[src/rtl/bs_gnrtr_n_rbtr_pkg.sv]
// rtl/bs_gnrtr_n_rbtr_pkg.sv - shared types and constants for the bus generator/arbiter
package bs_gnrtr_n_rbtr_pkg;

  localparam int ID_W = 8;

  typedef enum logic {
    ARB     = 1'b0,
    DELIVER = 1'b1
  } bus_state_e;

endpackage

[src/rtl/bs_gnrtr_n_rbtr_if.sv]
// rtl/bs_gnrtr_n_rbtr_if.sv - device-FIFO side signals of all buses
interface bs_gnrtr_n_rbtr_if #(
  parameter int bits    = 1,
  parameter int drvrs   = 4,
  parameter int pckg_sz = 16
);

  logic [bits-1:0][drvrs-1:0]              pndng;
  logic [bits-1:0][drvrs-1:0][pckg_sz-1:0] D_pop;
  logic [bits-1:0][drvrs-1:0]              pop;
  logic [bits-1:0][drvrs-1:0]              push;
  logic [bits-1:0][drvrs-1:0][pckg_sz-1:0] D_push;

  modport master (
    output pndng, D_pop,
    input  pop, push, D_push
  );

  modport slave (
    input  pndng, D_pop,
    output pop, push, D_push
  );

endinterface

[src/rtl/bs_gnrtr_n_rbtr_bus_channel.sv]
// rtl/bs_gnrtr_n_rbtr_bus_channel.sv - one bus: round-robin arbiter, ARB/DELIVER FSM, destination decode
module bus_channel
  import bs_gnrtr_n_rbtr_pkg::*;
#(
  parameter int              drvrs     = 4,
  parameter int              pckg_sz   = 16,
  parameter logic [ID_W-1:0] broadcast = 8'hFF
) (
  input  logic                            clk,
  input  logic                            reset,
  input  logic [drvrs-1:0]                pndng,
  input  logic [drvrs-1:0][pckg_sz-1:0]   d_pop,
  output logic [drvrs-1:0]                pop,
  output logic [drvrs-1:0]                push,
  output logic [drvrs-1:0][pckg_sz-1:0]   d_push
);

  localparam int IDX_W = (drvrs > 1) ? $clog2(drvrs) : 1;

  bus_state_e         state;
  bus_state_e         state_nxt;
  logic [IDX_W-1:0]   ptr;
  logic [IDX_W-1:0]   grant;
  logic [IDX_W-1:0]   src;
  logic               grant_vld;
  logic [pckg_sz-1:0] pkt;
  logic [ID_W-1:0]    dest;
  int                 scan_idx;

  // First pending device at or after ptr, wrapping around.
  always_comb begin
    grant     = '0;
    grant_vld = 1'b0;
    scan_idx  = 0;
    for (int j = 0; j < drvrs; j++) begin
      scan_idx = (int'(ptr) + j) % drvrs;
      if (!grant_vld && pndng[IDX_W'(scan_idx)]) begin
        grant     = IDX_W'(scan_idx);
        grant_vld = 1'b1;
      end
    end
  end

  assign dest = pkt[pckg_sz-1 -: ID_W];

  always_comb begin
    state_nxt = state;
    pop       = '0;
    push      = '0;
    case (state)
      ARB: begin
        if (grant_vld) begin
          pop[grant] = 1'b1;
          state_nxt  = DELIVER;
        end
      end
      DELIVER: begin
        state_nxt = ARB;
        if (dest == broadcast) begin
          push      = '1;
          push[src] = 1'b0;
        end else if (int'(dest) < drvrs) begin
          push[dest[IDX_W-1:0]] = 1'b1;
        end
      end
      default: state_nxt = ARB;
    endcase
    // pop is combinational from pndng, so reset must silence it directly
    if (reset) begin
      pop = '0;
    end
  end

  always_ff @(posedge clk or posedge reset) begin
    if (reset) begin
      state <= ARB;
      ptr   <= '0;
      src   <= '0;
      pkt   <= '0;
    end else begin
      state <= state_nxt;
      if (state == ARB && grant_vld) begin
        pkt <= d_pop[grant];
        src <= grant;
        ptr <= (int'(grant) == drvrs - 1) ? '0 : grant + 1'b1;
      end
    end
  end

  assign d_push = {drvrs{pkt}};

endmodule

[src/rtl/bs_gnrtr_n_rbtr.sv]
// rtl/bs_gnrtr_n_rbtr.sv - top: one independent bus_channel per bus
module bs_gnrtr_n_rbtr
  import bs_gnrtr_n_rbtr_pkg::*;
#(
  parameter int              bits      = 1,
  parameter int              drvrs     = 4,
  parameter int              pckg_sz   = 16,
  parameter logic [ID_W-1:0] broadcast = 8'hFF
) (
  input  logic               clk,
  input  logic               reset,
  bs_gnrtr_n_rbtr_if.slave   bus
);

  for (genvar b = 0; b < bits; b++) begin : g_bus
    bus_channel #(
      .drvrs     (drvrs),
      .pckg_sz   (pckg_sz),
      .broadcast (broadcast)
    ) u_chan (
      .clk    (clk),
      .reset  (reset),
      .pndng  (bus.pndng[b]),
      .d_pop  (bus.D_pop[b]),
      .pop    (bus.pop[b]),
      .push   (bus.push[b]),
      .d_push (bus.D_push[b])
    );
  end

endmodule

[src/flat_wrapper.sv]
// flat-port wrapper written by rule: the top's interface ports become plain ports
module bs_gnrtr_n_rbtr_flat import bs_gnrtr_n_rbtr_pkg::*;
#(
  parameter int              bits      = 1,
  parameter int              drvrs     = 4,
  parameter int              pckg_sz   = 16,
  parameter logic [ID_W-1:0] broadcast = 8'hFF
)
  (clk, reset, bus_pndng, bus_D_pop, bus_pop, bus_push, bus_D_push);
  bs_gnrtr_n_rbtr_if #(.bits(bits), .drvrs(drvrs), .pckg_sz(pckg_sz)) bus_i ();
  input  logic clk;
  input  logic reset;
  input wire logic [$bits(bus_i.pndng)-1:0] bus_pndng;
  input wire logic [$bits(bus_i.D_pop)-1:0] bus_D_pop;
  output wire logic [$bits(bus_i.pop)-1:0] bus_pop;
  output wire logic [$bits(bus_i.push)-1:0] bus_push;
  output wire logic [$bits(bus_i.D_push)-1:0] bus_D_push;
  assign bus_i.pndng = bus_pndng;
  assign bus_i.D_pop = bus_D_pop;
  assign bus_pop = bus_i.pop;
  assign bus_push = bus_i.push;
  assign bus_D_push = bus_i.D_push;
  bs_gnrtr_n_rbtr #(.bits(bits), .drvrs(drvrs), .pckg_sz(pckg_sz), .broadcast(broadcast)) u_core (.clk(clk), .reset(reset), .bus(bus_i));
endmodule
[config.mk]
export PLATFORM = asap7
export DESIGN_NAME = bs_gnrtr_n_rbtr_flat
export DESIGN_NICKNAME = d
export VERILOG_FILES = /design/src/rtl/bs_gnrtr_n_rbtr_pkg.sv /design/src/rtl/bs_gnrtr_n_rbtr_if.sv /design/src/rtl/bs_gnrtr_n_rbtr_bus_channel.sv /design/src/rtl/bs_gnrtr_n_rbtr.sv /design/src/flat_wrapper.sv
export SDC_FILE = /design/constraint.sdc
export NUM_CORES = 1
export LEC_CHECK = 0
export BUFFER_PORTS_ARGS = -buffer_cell BUFx2_ASAP7_75t_R
export CORE_MARGIN = 2
export CORE_UTILIZATION = 48
export CORNER = BC
export CTS_BUF_LIST = BUFx2_ASAP7_75t_R BUFx4_ASAP7_75t_R BUFx8_ASAP7_75t_R
export DETAILED_ROUTE_END_ITERATION = 6
export PLACE_DENSITY_LB_ADDON = 0.12
export SYNTH_ARGS = -nofsm -noshare
export SYNTH_HDL_FRONTEND = slang
export SYNTH_SLANG_ARGS = --single-unit
[constraint.sdc]
# times in ps, capacitances in fF
create_clock -name clk -period 292 [get_ports clk]
set_input_delay 87.6 -clock clk [delete_from_list [all_inputs] [get_ports clk]]
set_output_delay 87.6 -clock clk [all_outputs]
set_load 1 [all_outputs]
After elaboration in Yosys (flattened, before gate mapping) --
Cells that the tools add are included.
Cells by class: add/sub/neg operators 4, multipliers 0, divide/modulo/power cells 0, $lt $le $gt $ge 11, equality and inequality tests 2, shifts and indexed selects 0, muxes and demuxes 37, bitwise gates (word level) 2, reductions and logical operators 10
Operator list (number):
- $bmux W16 S2 | 1
- $mux W4 | 6
- $lt A2 B4 Y1 const B | 4
- $mux W1 | 16
- $mux W16 | 1
- $mux W2 | 5
- $lt A2 B3 Y1 const B | 3
- $bmux W1 S2 | 4
- $eq A8 B8 Y1 const B | 1
- $lt A8 B3 Y1 const B | 1
- $logic_and A1 B1 Y1 | 7
- $demux W1 S2 | 3
- $ge A2 B1 Y1 const B | 3
- $add A2 B1 Y2 const B | 2
- $add A2 B2 Y2 const B | 2
- $not A4 Y4 | 1
- $logic_not A1 Y1 | 3
- $eq A2 B1 Y1 const B | 1
- $pmux W1 S2 | 1
- $not A1 Y1 | 1
Word-level totals: bits in registers 21, bits in latches 0, bits in writable memories 0, bits in read-only memories 0, logic and storage cells 70, memories kept 0

Longest topological paths before layout --
Gate-level depths: netlist (run 1).
depth in word-level cells 20, gate-level depth with buffers 7, mapped depth without buffers 5

Worst setup path before layout (run 1) --
Ideal clock, no wire load.
path type input to output, start point in bus_pndng[3], end point out bus_pop[3], arrival time 202.6 ps, data required time 204.4 ps, path slack 1.8 ps, stages on the path 7, cells stage by stage INVx3 AO22x1 BUFx2 OA21x2 BUFx2 OR4x1 INVx1
On the way: cells in the longest elaborated chain, start to end 20, elaborated cells between the ends (all ways) 34, classes of those cells order compare (2); mux (25); reduce/logical (7)
RTL lines:
- start: declaration | line flat_wrapper.sv:13 | input wire logic [$bits(bus_i.pndng)-1:0] bus_pndng;
- $bmux W1 S2 | line bs_gnrtr_n_rbtr_bus_channel.sv:37 | if (!grant_vld && pndng[IDX_W'(scan_idx)]) begin
- $mux W1 (implied by the code) (2 in series) | line bs_gnrtr_n_rbtr_bus_channel.sv:37
- $mux W1 | line bs_gnrtr_n_rbtr_bus_channel.sv:37
- $logic_not A1 Y1 | line bs_gnrtr_n_rbtr_bus_channel.sv:37
- $logic_and A1 B1 Y1 | line bs_gnrtr_n_rbtr_bus_channel.sv:37
- $mux W1 | line bs_gnrtr_n_rbtr_bus_channel.sv:37
- $logic_not A1 Y1 | line bs_gnrtr_n_rbtr_bus_channel.sv:37
- $logic_and A1 B1 Y1 | line bs_gnrtr_n_rbtr_bus_channel.sv:37
- (+3 left out)
- $mux W2 | line bs_gnrtr_n_rbtr_bus_channel.sv:37
- $lt A2 B3 Y1 (implied by the code) / $ge A2 B1 Y1 (equally long branches) | line bs_gnrtr_n_rbtr_bus_channel.sv:53 | pop[grant] = 1'b1;
- $logic_and A1 B1 Y1 (implied by the code) | line bs_gnrtr_n_rbtr_bus_channel.sv:53
- $mux W1 (implied by the code) | line bs_gnrtr_n_rbtr_bus_channel.sv:53
- $demux W1 S2 | line bs_gnrtr_n_rbtr_bus_channel.sv:53
- $mux W4 (*) | line bs_gnrtr_n_rbtr_bus_channel.sv:52 | if (grant_vld) begin
- $mux W4 (*) | line bs_gnrtr_n_rbtr_bus_channel.sv:50 | case (state)
- $mux W4 (*) | line bs_gnrtr_n_rbtr_bus_channel.sv:69 | if (reset) begin
- end: declaration | line flat_wrapper.sv:15 | output wire logic [$bits(bus_i.pop)-1:0] bus_pop;
Mark *: on every way between the ends. The rest lies on a longest branch, timed or not. The select of a mux whose other input is x is not followed.

Worst setup path in the final report (run 1) --
start point in bus_pndng[1], end point out bus_pop[1]
The elaborated chain is that of the path after synthesis.

==> metrics, run 1 <==
Seq pwr share 21.2%; Worst Hold Class reg2reg; Core Rows 29; Req. time, crit path 204 ps; GPL Wtd Cong 0.566; element type at the critical path start primary input; Max-slew headroom 77.3%; io pins 142; Cell Int Power 0.000641 W; Mapped Area 32.5 sq um; IO buf count 141; critical-path cell list BUFx3 -> OAI21x1 -> AO221x1 -> OA21x2 -> OR4x1 -> INVx1 -> BUFx2; WL/cell 2.32 microns; crit path DAT 201 ps; core area 63.8 sq um; Leak Pwr 23.0 nW; Combinational Power Share 74.1%; Final Hold Viols 0; VDD IR max 4210 uV; post-synthesis register bit count 21; fin. max-slew vios 0; vias in the first global route 2,958; PnR worst setup slack 3.68 ps; Final period util 98.7%; crit path capture bus_pop[1]; gr usage total 7.96%; reg2reg start u_core.g_bus[0].u_chan.ptr[1]; sw frac 41.3%; Distinct cells, synth 29; setup TNS 0 ps; height of the die 12.2 microns; Num CTS Buffers 3; CTS tree built; area of the multi-input gates 18.1 sq um; Initial Util 50.9%; final setup violation count 0; worst-skew pair later-pin latency 35 ps; final critical-path required period 288 ps; clk buf depth 2; clk root buf BUFx2; CP Buf/Inv Count 3; clock sinks 21; Final #Nets 464; pwr/cell area 25,700 nW/um^2; TritonRoute pass-1 iters 4; routed wl M4 134 microns; Critical Path Start bus_pndng[1]; Fmax achieved 3470 MHz; total gr overflow 0; maxcap violations 0; flip-flop and latch area 7.96 sq um; Post-DRT Antenna Nets 0; Worst Path Class, Setup in2out; crit end category output port; Clock power frac 4.7%; Via density 7.02; Crit path depth 7; worst slack at placement 0.215 ps; ANT cells 0; run status finished clean; most common library cell in the layout ignoring fill and taps BUFx2; max incr delay on CP 27 ps; Crit-path slowest cell OR4x1; commonest cells after routing, fill and taps aside 141 x BUFx2, 66 x OA211x2, 26 x BUFx3; share of cells above drive strength 1 69.5%; synthesis-to-layout area growth 30.7%; Seq/Total Area, Yosys 24.5%; first-pass GRT wire length 1550 microns; Chip Width 12.2 microns; total wire length 1050 microns; M3 WL post-DR 459 microns; YS warnings 1; Worst Tran Pin Value 72.8 ps; synthesized area per cell 0.117 sq um; M2 WL 308 microns; pin count of the biggest net entering global routing 33; Worst R2R Path Depth 6; RSZ-0062 raised after global routing no; DRC Markers 0; Reg2Reg Capture Point u_core.g_bus[0].u_chan.pkt[7]; Reg2Reg Setup Slack 75 ps; H-tree levels 1; P_sw 0.000451 W; vias after detailed routing 3,164; Filler Cells Inserted 393; family with the most delay on the worst path compound AO/OA/AOI/OAI gates; Reg clk slew, reported paths 26 ps; Die Area 150 sq um; Max FO, Critical Path 6; skew final 2.38 ps; Hold Path Depth 1; Cells after Synth 277; number of DRC markers in iteration 0 99; HPWL after detailed placement 843 microns
==> Yosys cell counts <==
cell type    count  area share (%)
AND2x2          12             3.2
AND3x1           3            0.81
AND4x1           4             1.3
AND5x1           1            0.36
AO211x2          2             1.4
AO21x1           2            0.54
AO221x1          6             2.7
AO22x1           1            0.40
AO31x2           5             3.6
AO32x1           2            0.72
AOI21x1          2            0.72
AOI221x1         1            0.63
BUFx2           63              14
BUFx3            7             1.9
BUFx6f           1            0.45
DFFASRHQNx1     21              24
INVx1           24             3.2
INVx2            2            0.36
INVx3            1            0.22
NAND2x1          4             1.1
NAND2x2          1            0.45
OA211x2         66              24
OA21x2           8             2.5
OAI21x1          3             1.1
OR2x2            3            0.81
OR3x1           16             4.3
OR4x1           14             4.4
TIEHIx1          1            0.13
XNOR2x2          1            0.49
==> how the worst min path moves through the flow <==
stage | endpoint | from | slack (ps)
after CTS | u_core.g_bus[0].u_chan.src[1] | u_core.g_bus[0].u_chan.src[1] | 46
after global routing | u_core.g_bus[0].u_chan.src[1] | u_core.g_bus[0].u_chan.src[1] | 47
after floorplan | u_core.g_bus[0].u_chan.src[0] | u_core.g_bus[0].u_chan.src[0] | 43
final | u_core.g_bus[0].u_chan.src[1] | u_core.g_bus[0].u_chan.src[1] | 46
after global placement | u_core.g_bus[0].u_chan.src[1] | u_core.g_bus[0].u_chan.src[1] | 45
after detailed placement | u_core.g_bus[0].u_chan.src[1] | u_core.g_bus[0].u_chan.src[1] | 46
==> worst register-to-register path, stage delays in order, from the launching register on <==
cell and delay, ps:
DFFASRHQNx1 58, OAI21x1 13, AO221x1 26, BUFx3 25, OA211x2 40, OR4x1 27
OA211x2 26
==> layer usage <==
metal,vias up,global-route usage [%],part of all wire (%)
M6,0,0,0
M7,-,0,0
M3,285,14.6,44
M4,101,3.90,13
M2,1588,14.4,29
M1,1190,-,-
M5,0,6.51,14
==> kinds of logic (layout without fill, tap and decap cells) <==
family / after synthesis / in the layout / synth area share, %
AO/OA/AOI/OAI: 98 / 98 / 38.0
buffers and inverters: 98 / 194 / 20.3
AND/OR/NAND/NOR: 58 / 58 / 16.7
flip-flops: 21 / 21 / 24.5
other: 1 / 21 / 0.134
XOR/XNOR: 1 / 1 / 0.493
==> registers in the layout (all words and copies together), names as in the netlist <==
signal / count
u_core.g_bus.u_chan.ptr: 2
u_core.g_bus.u_chan.state: 1
u_core.g_bus.u_chan.src: 2
u_core.g_bus.u_chan.pkt: 16
==> cell type report <==
| cell class | instances | share of cell area, % |
|---|---|---|
| inverters | 27 | 3.05 |
| flip-flops and latches | 21 | 18.7 |
| multi-input cells | 157 | 42.6 |
| well taps | 58 | 3.98 |
| repair buffers | 163 | 28.8 |
| clock buffers | 4 | 0.686 |
| tie cells | 21 | 2.16 |
==> power groups by stage <==
stage,clock (W),combinational (W),sequential [W]
finish,0.0000513,0.000809,0.000231
global route,0.0000555,0.000852,0.000234
CTS,0.0000516,0.000788,0.000231
detailed placement,0,0.000779,0.000232
global placement,0,0.000774,0.000231
floorplan,0,0.000644,0.000227
==> per-stage QoR <==
stage	hold WS, ps	power (W)	utilization, %	instance area [sq um]	instances
global placement	45.1	0.00101	64.5	41.2	438
CTS	45.8	0.00107	65.3	41.7	444
floorplan	42.5	0.000871	-	33.4	297
finish	45.6	0.00109	66.6	42.5	451
global route	46.7	0.00114	66.6	42.5	451
detailed placement	45.8	0.00101	64.5	41.2	438
==> repair_timing <==
item | 4_1_cts | 5_1_grt
gates resized for setup | 4 | 5
setup endpoints to repair | 4 | 7
setup buffers | 2 | 7
hold buffers | 0 | 0
pin swaps | 0 | 8
(Power assumes the default switching activity.)
==> run 2: changes to the inputs <==
--- a/config.mk
+++ b/config.mk
@@ -10,8 +10,10 @@
 export CORE_UTILIZATION = 48
 export CORNER = BC
 export CTS_BUF_LIST = BUFx2_ASAP7_75t_R BUFx4_ASAP7_75t_R BUFx8_ASAP7_75t_R
+export CTS_CLUSTER_SIZE = 25
 export DETAILED_ROUTE_END_ITERATION = 6
-export PLACE_DENSITY_LB_ADDON = 0.12
+export GPL_TIMING_DRIVEN = 0
+export PLACE_DENSITY_LB_ADDON = 0.1
 export SYNTH_ARGS = -nofsm -noshare
 export SYNTH_HDL_FRONTEND = slang
 export SYNTH_SLANG_ARGS = --single-unit
==> run 2 against run 1 <==
Wire length rose by 5.3%; critical path depth fell by 1; the flow now finishes with violations (negative setup slack); critical endpoint is now bus_pop[2]; non-clock buffer count rose by 66.
==> metrics, run 2 (synthesis results as in run 1) <==
Worst Path Class, Setup in2out; Initial Util 50.9% (unchanged); io pins 142 (unchanged); Final Hold Viols 0 (unchanged); crit path DAT 205 ps (+4 ps); core area 63.8 sq um (unchanged); Reg clk slew, reported paths 28 ps (+2 ps); Num CTS Buffers 3 (unchanged); H-tree levels 1 (unchanged); Worst Tran Pin Value 86.4 ps (+13.6 ps); Inst Count DP 496 (+13%); Leak Pwr 27.2 nW (+19%); cts hold-fix bufs 0 (unchanged); Area after DPL 45.4 sq um (+10%); number of DRC markers in iteration 0 82 (-17%); IO buf count 141 (unchanged); Worst Hold Class reg2reg; CTS tree built; crit end category output port; vias in the first global route 3,217 (+8.8%); worst-skew pair later-pin latency 35 ps (about the same); element type at the critical path start primary input; first-pass GRT wire length 1640 microns (+6.1%); pin count of the biggest net entering global routing 24 (-27%); vias after detailed routing 3,454 (+9.2%); biggest regs u_core.g_bus.u_chan.pkt (16), u_core.g_bus.u_chan.ptr (2), u_core.g_bus.u_chan.src (2); HPWL after detailed placement 916 microns (+8.7%); commonest cells after routing, fill and taps aside 193 x BUFx2, 66 x OA211x2, 32 x BUFx3; gr usage total 8.43% (+0.47 points); Final #Nets 530 (+14%); Core Rows 29 (unchanged); pwr/cell area 26,300 nW/um^2 (+2.4%); synthesis-to-layout area growth 48.0%; total gr overflow 0 (unchanged); clk buf depth 2 (unchanged); clock sinks 21 (unchanged); maxcap violations 0 (unchanged); skew final 2.40 ps (+0.0205 ps); Filler Cells Inserted 389 (-1.0%); fin util 75.4% (+8.8 points); Reg with most FFs u_core.g_bus.u_chan.pkt; final setup violation count 1 (+1); run status finished with violations; Req. time, crit path 204 ps (about the same); Final period util 100% (+1.3 points); Max FO, Critical Path 10 (+4); height of the die 12.2 microns (unchanged); clk root buf BUFx2; Chip Width 12.2 microns (unchanged); final critical-path required period 292 ps (+3.79 ps); Non-Filler Instances 517 (+15%); TritonRoute pass-1 iters 4 (unchanged); Design Area, Final 48.2 sq um (+13%); Fmax achieved 3420 MHz (-1.3%); WL/cell 2.13 microns (-8.1%); area of the multi-input gates 18.2 sq um (+0.64%); most common library cell in the layout ignoring fill and taps BUFx2; number of flip-flops in the largest register 16 (unchanged); total wire length 1100 microns (+5.3%); VDD IR max 4980 uV (+18%); Post-DRT Antenna Nets 0 (unchanged); fin. max-slew vios 0 (unchanged); PnR worst setup slack -0.109 ps (-3.79 ps); RSZ-0062 raised after global routing yes; Via density 6.68 (-4.8%); worst slack at placement -39.3 ps (-39.5 ps); setup TNS -0.109 ps (-0.109 ps); share of cells above drive strength 1 74.7% (+5.3 points); GPL Wtd Cong 0.548 (-3.1%); ANT cells 0 (unchanged); Max-slew headroom 73.0% (-4.3 points); Die Area 150 sq um (unchanged); failing checks negative setup slack; DRC Markers 0 (unchanged); flip-flop and latch area 7.96 sq um (unchanged)
-- run 2: cell count changes in the layout (fill, tap and decap cells not counted), sizes merged --
cell  change
BUF      +65
INV       +1
-- run 2: layer usage --
| layer | routed length, microns | vias up | GRT usage, % | share of wire (%) |
|---|---|---|---|---|
| M7 | 0 | - | 0 | 0 |
| M6 | 0 | 0 | 0 | 0 |
| M5 | 138 | 0 | 6.16 | 13 |
| M4 | 157 | 90 | 4.06 | 14 |
| M3 | 482 | 293 | 15.9 | 44 |
| M2 | 325 | 1749 | 15.5 | 29 |
| M1 | - | 1322 | - | - |
-- run 2: worst paths after layout --
path	startpoint	to	slack (ps)	cells after the start
setup / recovery	bus_pndng[1]	bus_pop[2]	-0.1	6
hold / removal	u_core.g_bus[0].u_chan.src[0]	u_core.g_bus[0].u_chan.src[0]	45	1
setup reg to reg	u_core.g_bus[0].u_chan.ptr[1]	u_core.g_bus[0].u_chan.pkt[0]	67	6
hold reg to reg	u_core.g_bus[0].u_chan.src[0]	u_core.g_bus[0].u_chan.src[0]	45	1
max in group asynchronous	reset	u_core.g_bus[0].u_chan.pkt[13]	208	2
min in group asynchronous	reset	u_core.g_bus[0].u_chan.ptr[1]	64	2
-- run 2: cell type report --
class / instances / area share [%]
tie: 21 / 1.91
inverter: 27 / 2.76
timing repair buffer: 162 / 26.1
sequential: 21 / 16.5
buffer: 67 / 10.8
tap: 58 / 3.51
multi-input combinational: 157 / 37.8
clock buffer: 3 / 0.454
clock inverter: 1 / 0.121
-- run 2: power by group --
| part | switching (W) | internal [W] | total (W) | leakage, nW |
|---|---|---|---|---|
| registers | 0.0000395 | 0.000190 | 0.000229 | 2.51 |
| logic | 0.000419 | 0.000567 | 0.000986 | 24.5 |
| clock network | 0.0000353 | 0.0000152 | 0.0000505 | 0.163 |
| total | 0.000494 | 0.000772 | 0.00127 | 27.2 |
-- run 2: metrics by stage --
stage / power (W) / hold slack, ps
2_1_floorplan: 0.000871 / 42.5
3_3_place_gp: 0.00115 / 44.4
3_5_place_dp: 0.00116 / 44.9
4_1_cts: 0.00125 / 45.3
5_1_grt: 0.00132 / 46.5
6_report: 0.00127 / 44.9
-- run 2: worst max-delay path: stages --
cell,delay (ps)
BUFx6f,12
OR2x6,21
NAND2x2,16
OA21x2,27
AND4x1,24
BUFx3,14
-- run 2: repair_timing --
action                     CTS  global route
setup buffers               12             9
pin swaps                    6            11
resized for setup           29             4
setup endpoints to repair    8             8
==> run 3: changes to the inputs <==
--- a/config.mk
+++ b/config.mk
@@ -7,12 +7,11 @@
 export LEC_CHECK = 0
 export BUFFER_PORTS_ARGS = -buffer_cell BUFx2_ASAP7_75t_R
 export CORE_MARGIN = 2
-export CORE_UTILIZATION = 48
+export CORE_UTILIZATION = 43
 export CORNER = BC
-export CTS_BUF_LIST = BUFx2_ASAP7_75t_R BUFx4_ASAP7_75t_R BUFx8_ASAP7_75t_R
+export CTS_BUF_LIST = BUFx4_ASAP7_75t_R
 export CTS_CLUSTER_SIZE = 25
 export DETAILED_ROUTE_END_ITERATION = 6
-export GPL_TIMING_DRIVEN = 0
 export PLACE_DENSITY_LB_ADDON = 0.1
 export SYNTH_ARGS = -nofsm -noshare
 export SYNTH_HDL_FRONTEND = slang
==> constraint.sdc (replaced) <==
# times in ps, capacitances in fF
create_clock -name clk -period 241 [get_ports clk]
set_input_delay 72.3 -clock clk [delete_from_list [all_inputs] [get_ports clk]]
set_output_delay 72.3 -clock clk [all_outputs]
set_load 1 [all_outputs]
==> run 3 against run 2 <==
The run still ends with negative setup slack unresolved; count of clock-buffer cells in the layout did not move; non-clock buffer count decreased by 49; power rose by 11%; final area down 7.3%; combinational power grew 6%; sequential share of layout area grew 1.3 points; core utilization down 14 points; worst hold slack got worse by 0.55 ps; worst setup slack lost 32 ps; sequential power rose by 21%; highest routed layer unchanged.
==> metrics, run 3 (synthesis results as in run 1) <==
Reg clk slew, reported paths 18 ps (-11 ps); pin count of the biggest net entering global routing 33 (+38%); DRC Markers 0 (unchanged); Final period util 114%; core area 72.3 sq um (+13%); Core Rows 31 (+6.9%); HPWL after detailed placement 878 microns (-4.2%); CTS tree built; PnR worst setup slack -32.6 ps (-32.5 ps); synthesis-to-layout area growth 37.2%; ANT cells 0 (unchanged); Worst Tran Pin Value 55.7 ps (-30.7 ps); Initial Util 45.0% (-6.0 points); WL/cell 2.26 microns (+5.9%); Num CTS Buffers 3 (unchanged); Final Hold Viols 0 (unchanged); crit end category output port; run status finished with violations; H-tree levels 1 (unchanged); Chip Width 12.7 microns (+3.8%); Crit-path slowest cell DFFASRHQNx1; number of flip-flops in the largest register 16 (unchanged); IO buf count 141 (unchanged); Req. time, crit path 169 ps (-36 ps); Fmax achieved 3650 MHz; height of the die 12.7 microns (+3.8%); failing checks negative setup slack; Final #Nets 481 (-9.2%); most common library cell in the layout ignoring fill and taps BUFx2; TritonRoute pass-1 iters 4 (unchanged); Post-DRT Antenna Nets 0 (unchanged); total gr overflow 0 (unchanged); cts hold-fix bufs 0 (unchanged); Die Area 161 sq um (+7.7%); crit path DAT 201 ps (-3 ps); Worst Path Class, Setup reg2out; skew final 1.62 ps (-0.782 ps); commonest cells after routing, fill and taps aside 133 x BUFx2, 66 x OA211x2, 41 x BUFx3; fin. max-slew vios 0 (unchanged); Max FO, Critical Path 6 (-4); total wire length 1070 microns (-3.4%); Worst R2R Path Depth 9 (+3); clk buf depth 2 (unchanged); Leak Pwr 24.9 nW (-8.5%); Max-slew headroom 82.6% (+9.6 points); vias after detailed routing 3,248 (-6.0%); gr usage total 7.65% (-0.77 points); number of DRC markers in iteration 0 83 (+1.2%); worst slack at placement -20.3 ps (+19.0 ps); Hold Path Depth 1 (unchanged); Pwr Total 0.00140 W (+11%); worst-skew pair later-pin latency 39 ps (+4 ps); io pins 142 (unchanged); clock sinks 21 (unchanged); GPL Wtd Cong 0.553 (+0.88%); Worst Hold Class reg2reg; biggest regs u_core.g_bus.u_chan.pkt (16), u_core.g_bus.u_chan.ptr (2), u_core.g_bus.u_chan.src (2); maxcap violations 0 (unchanged); share of cells above drive strength 1 70.0% (-4.7 points); max incr delay on CP 56 ps (+28 ps); RSZ-0062 raised after global routing yes; critical-path cell list INVx2 -> BUFx6f -> NAND2x2 -> OA21x2 -> OR4x1 -> INVx1 -> BUFx3; Reg with most FFs u_core.g_bus.u_chan.pkt; final critical-path required period 274 ps; first-pass GRT wire length 1620 microns (-1.5%); pwr/cell area 31,400 nW/um^2 (+20%); Via density 6.88 (+3.0%); clk root buf BUFx4; final setup violation count 8 (+7); VDD IR max 6430 uV (+29%); element type at the critical path start flop; vias in the first global route 3,047 (-5.3%)
-- run 3: final timing paths --
check / end / slack, ps / startpoint
min: u_core.g_bus[0].u_chan.src[1] / 44 / u_core.g_bus[0].u_chan.src[1]
max reg2reg: u_core.g_bus[0].u_chan.pkt[10] / 5 / u_core.g_bus[0].u_chan.ptr[1]
min in group asynchronous: u_core.g_bus[0].u_chan.pkt[5] / 59 / reset
max: bus_pop[1] / -33 / u_core.g_bus[0].u_chan.ptr[1]
min reg2reg: u_core.g_bus[0].u_chan.src[1] / 44 / u_core.g_bus[0].u_chan.src[1]
max in group asynchronous: u_core.g_bus[0].u_chan.pkt[1] / 166 / reset
-- run 3: report_power, final --
group / switching, W / leakage (nW) / total, W / internal (W)
logic: 0.000472 / 22.1 / 0.00105 / 0.000583
clock network: 0.0000413 / 0.261 / 0.0000726 / 0.0000314
registers: 0.0000455 / 2.51 / 0.000276 / 0.000230
-- run 3: critical path: cells and delay by family (launching register included) --
| kind | cells | cell delay, ps |
|---|---|---|
| AOI/OAI and AO/OA | 1 | 22 |
| DFF | 1 | 56 |
| buffers and inverters | 4 | 52 |
| and+or+nand+nor | 2 | 30 |
-- run 3: per-stage QoR --
stage / utilization [%] / TNS (ps) / instance area, sq um / hold WS [ps] / std cells
floorplan: - / -17.9 / 33.7 / 42.5 / 297
global placement: 59.6 / -79.4 / 43.1 / 44.6 / 459
detailed placement: 59.6 / -109 / 43.1 / 44.6 / 459
CTS: 61.1 / -216 / 44.2 / 44.8 / 467
global route: 61.7 / -262 / 44.6 / 46.8 / 472
finish: 61.7 / -212 / 44.6 / 44.4 / 472
-- run 3: timing repair --
action | CTS | global route
pin swaps | 7 | 0
gates resized for setup | 9 | 1
endpoints found under the setup margin | 8 | 8
cloned | 0 | 0
setup buffers | 4 | 5
-- run 3: layout make-up --
type,count,area [sq um]
fillers,462,27.7
multi-input cells,157,18.2
repair buffers,180,14.1
flip-flops and latches,21,7.96
well taps,62,1.81
inverters,27,1.25
tie cells,21,0.919
clock buffers,3,0.306
clock inverters,1,0.0583
-- run 3: metal layers --
metal | track usage [%] | wire length [microns]
M7 | 0 | 0
M2 | 14.5 | 337
M6 | 0 | 0
M5 | 4.43 | 105
M4 | 3.86 | 135
M3 | 14.8 | 487
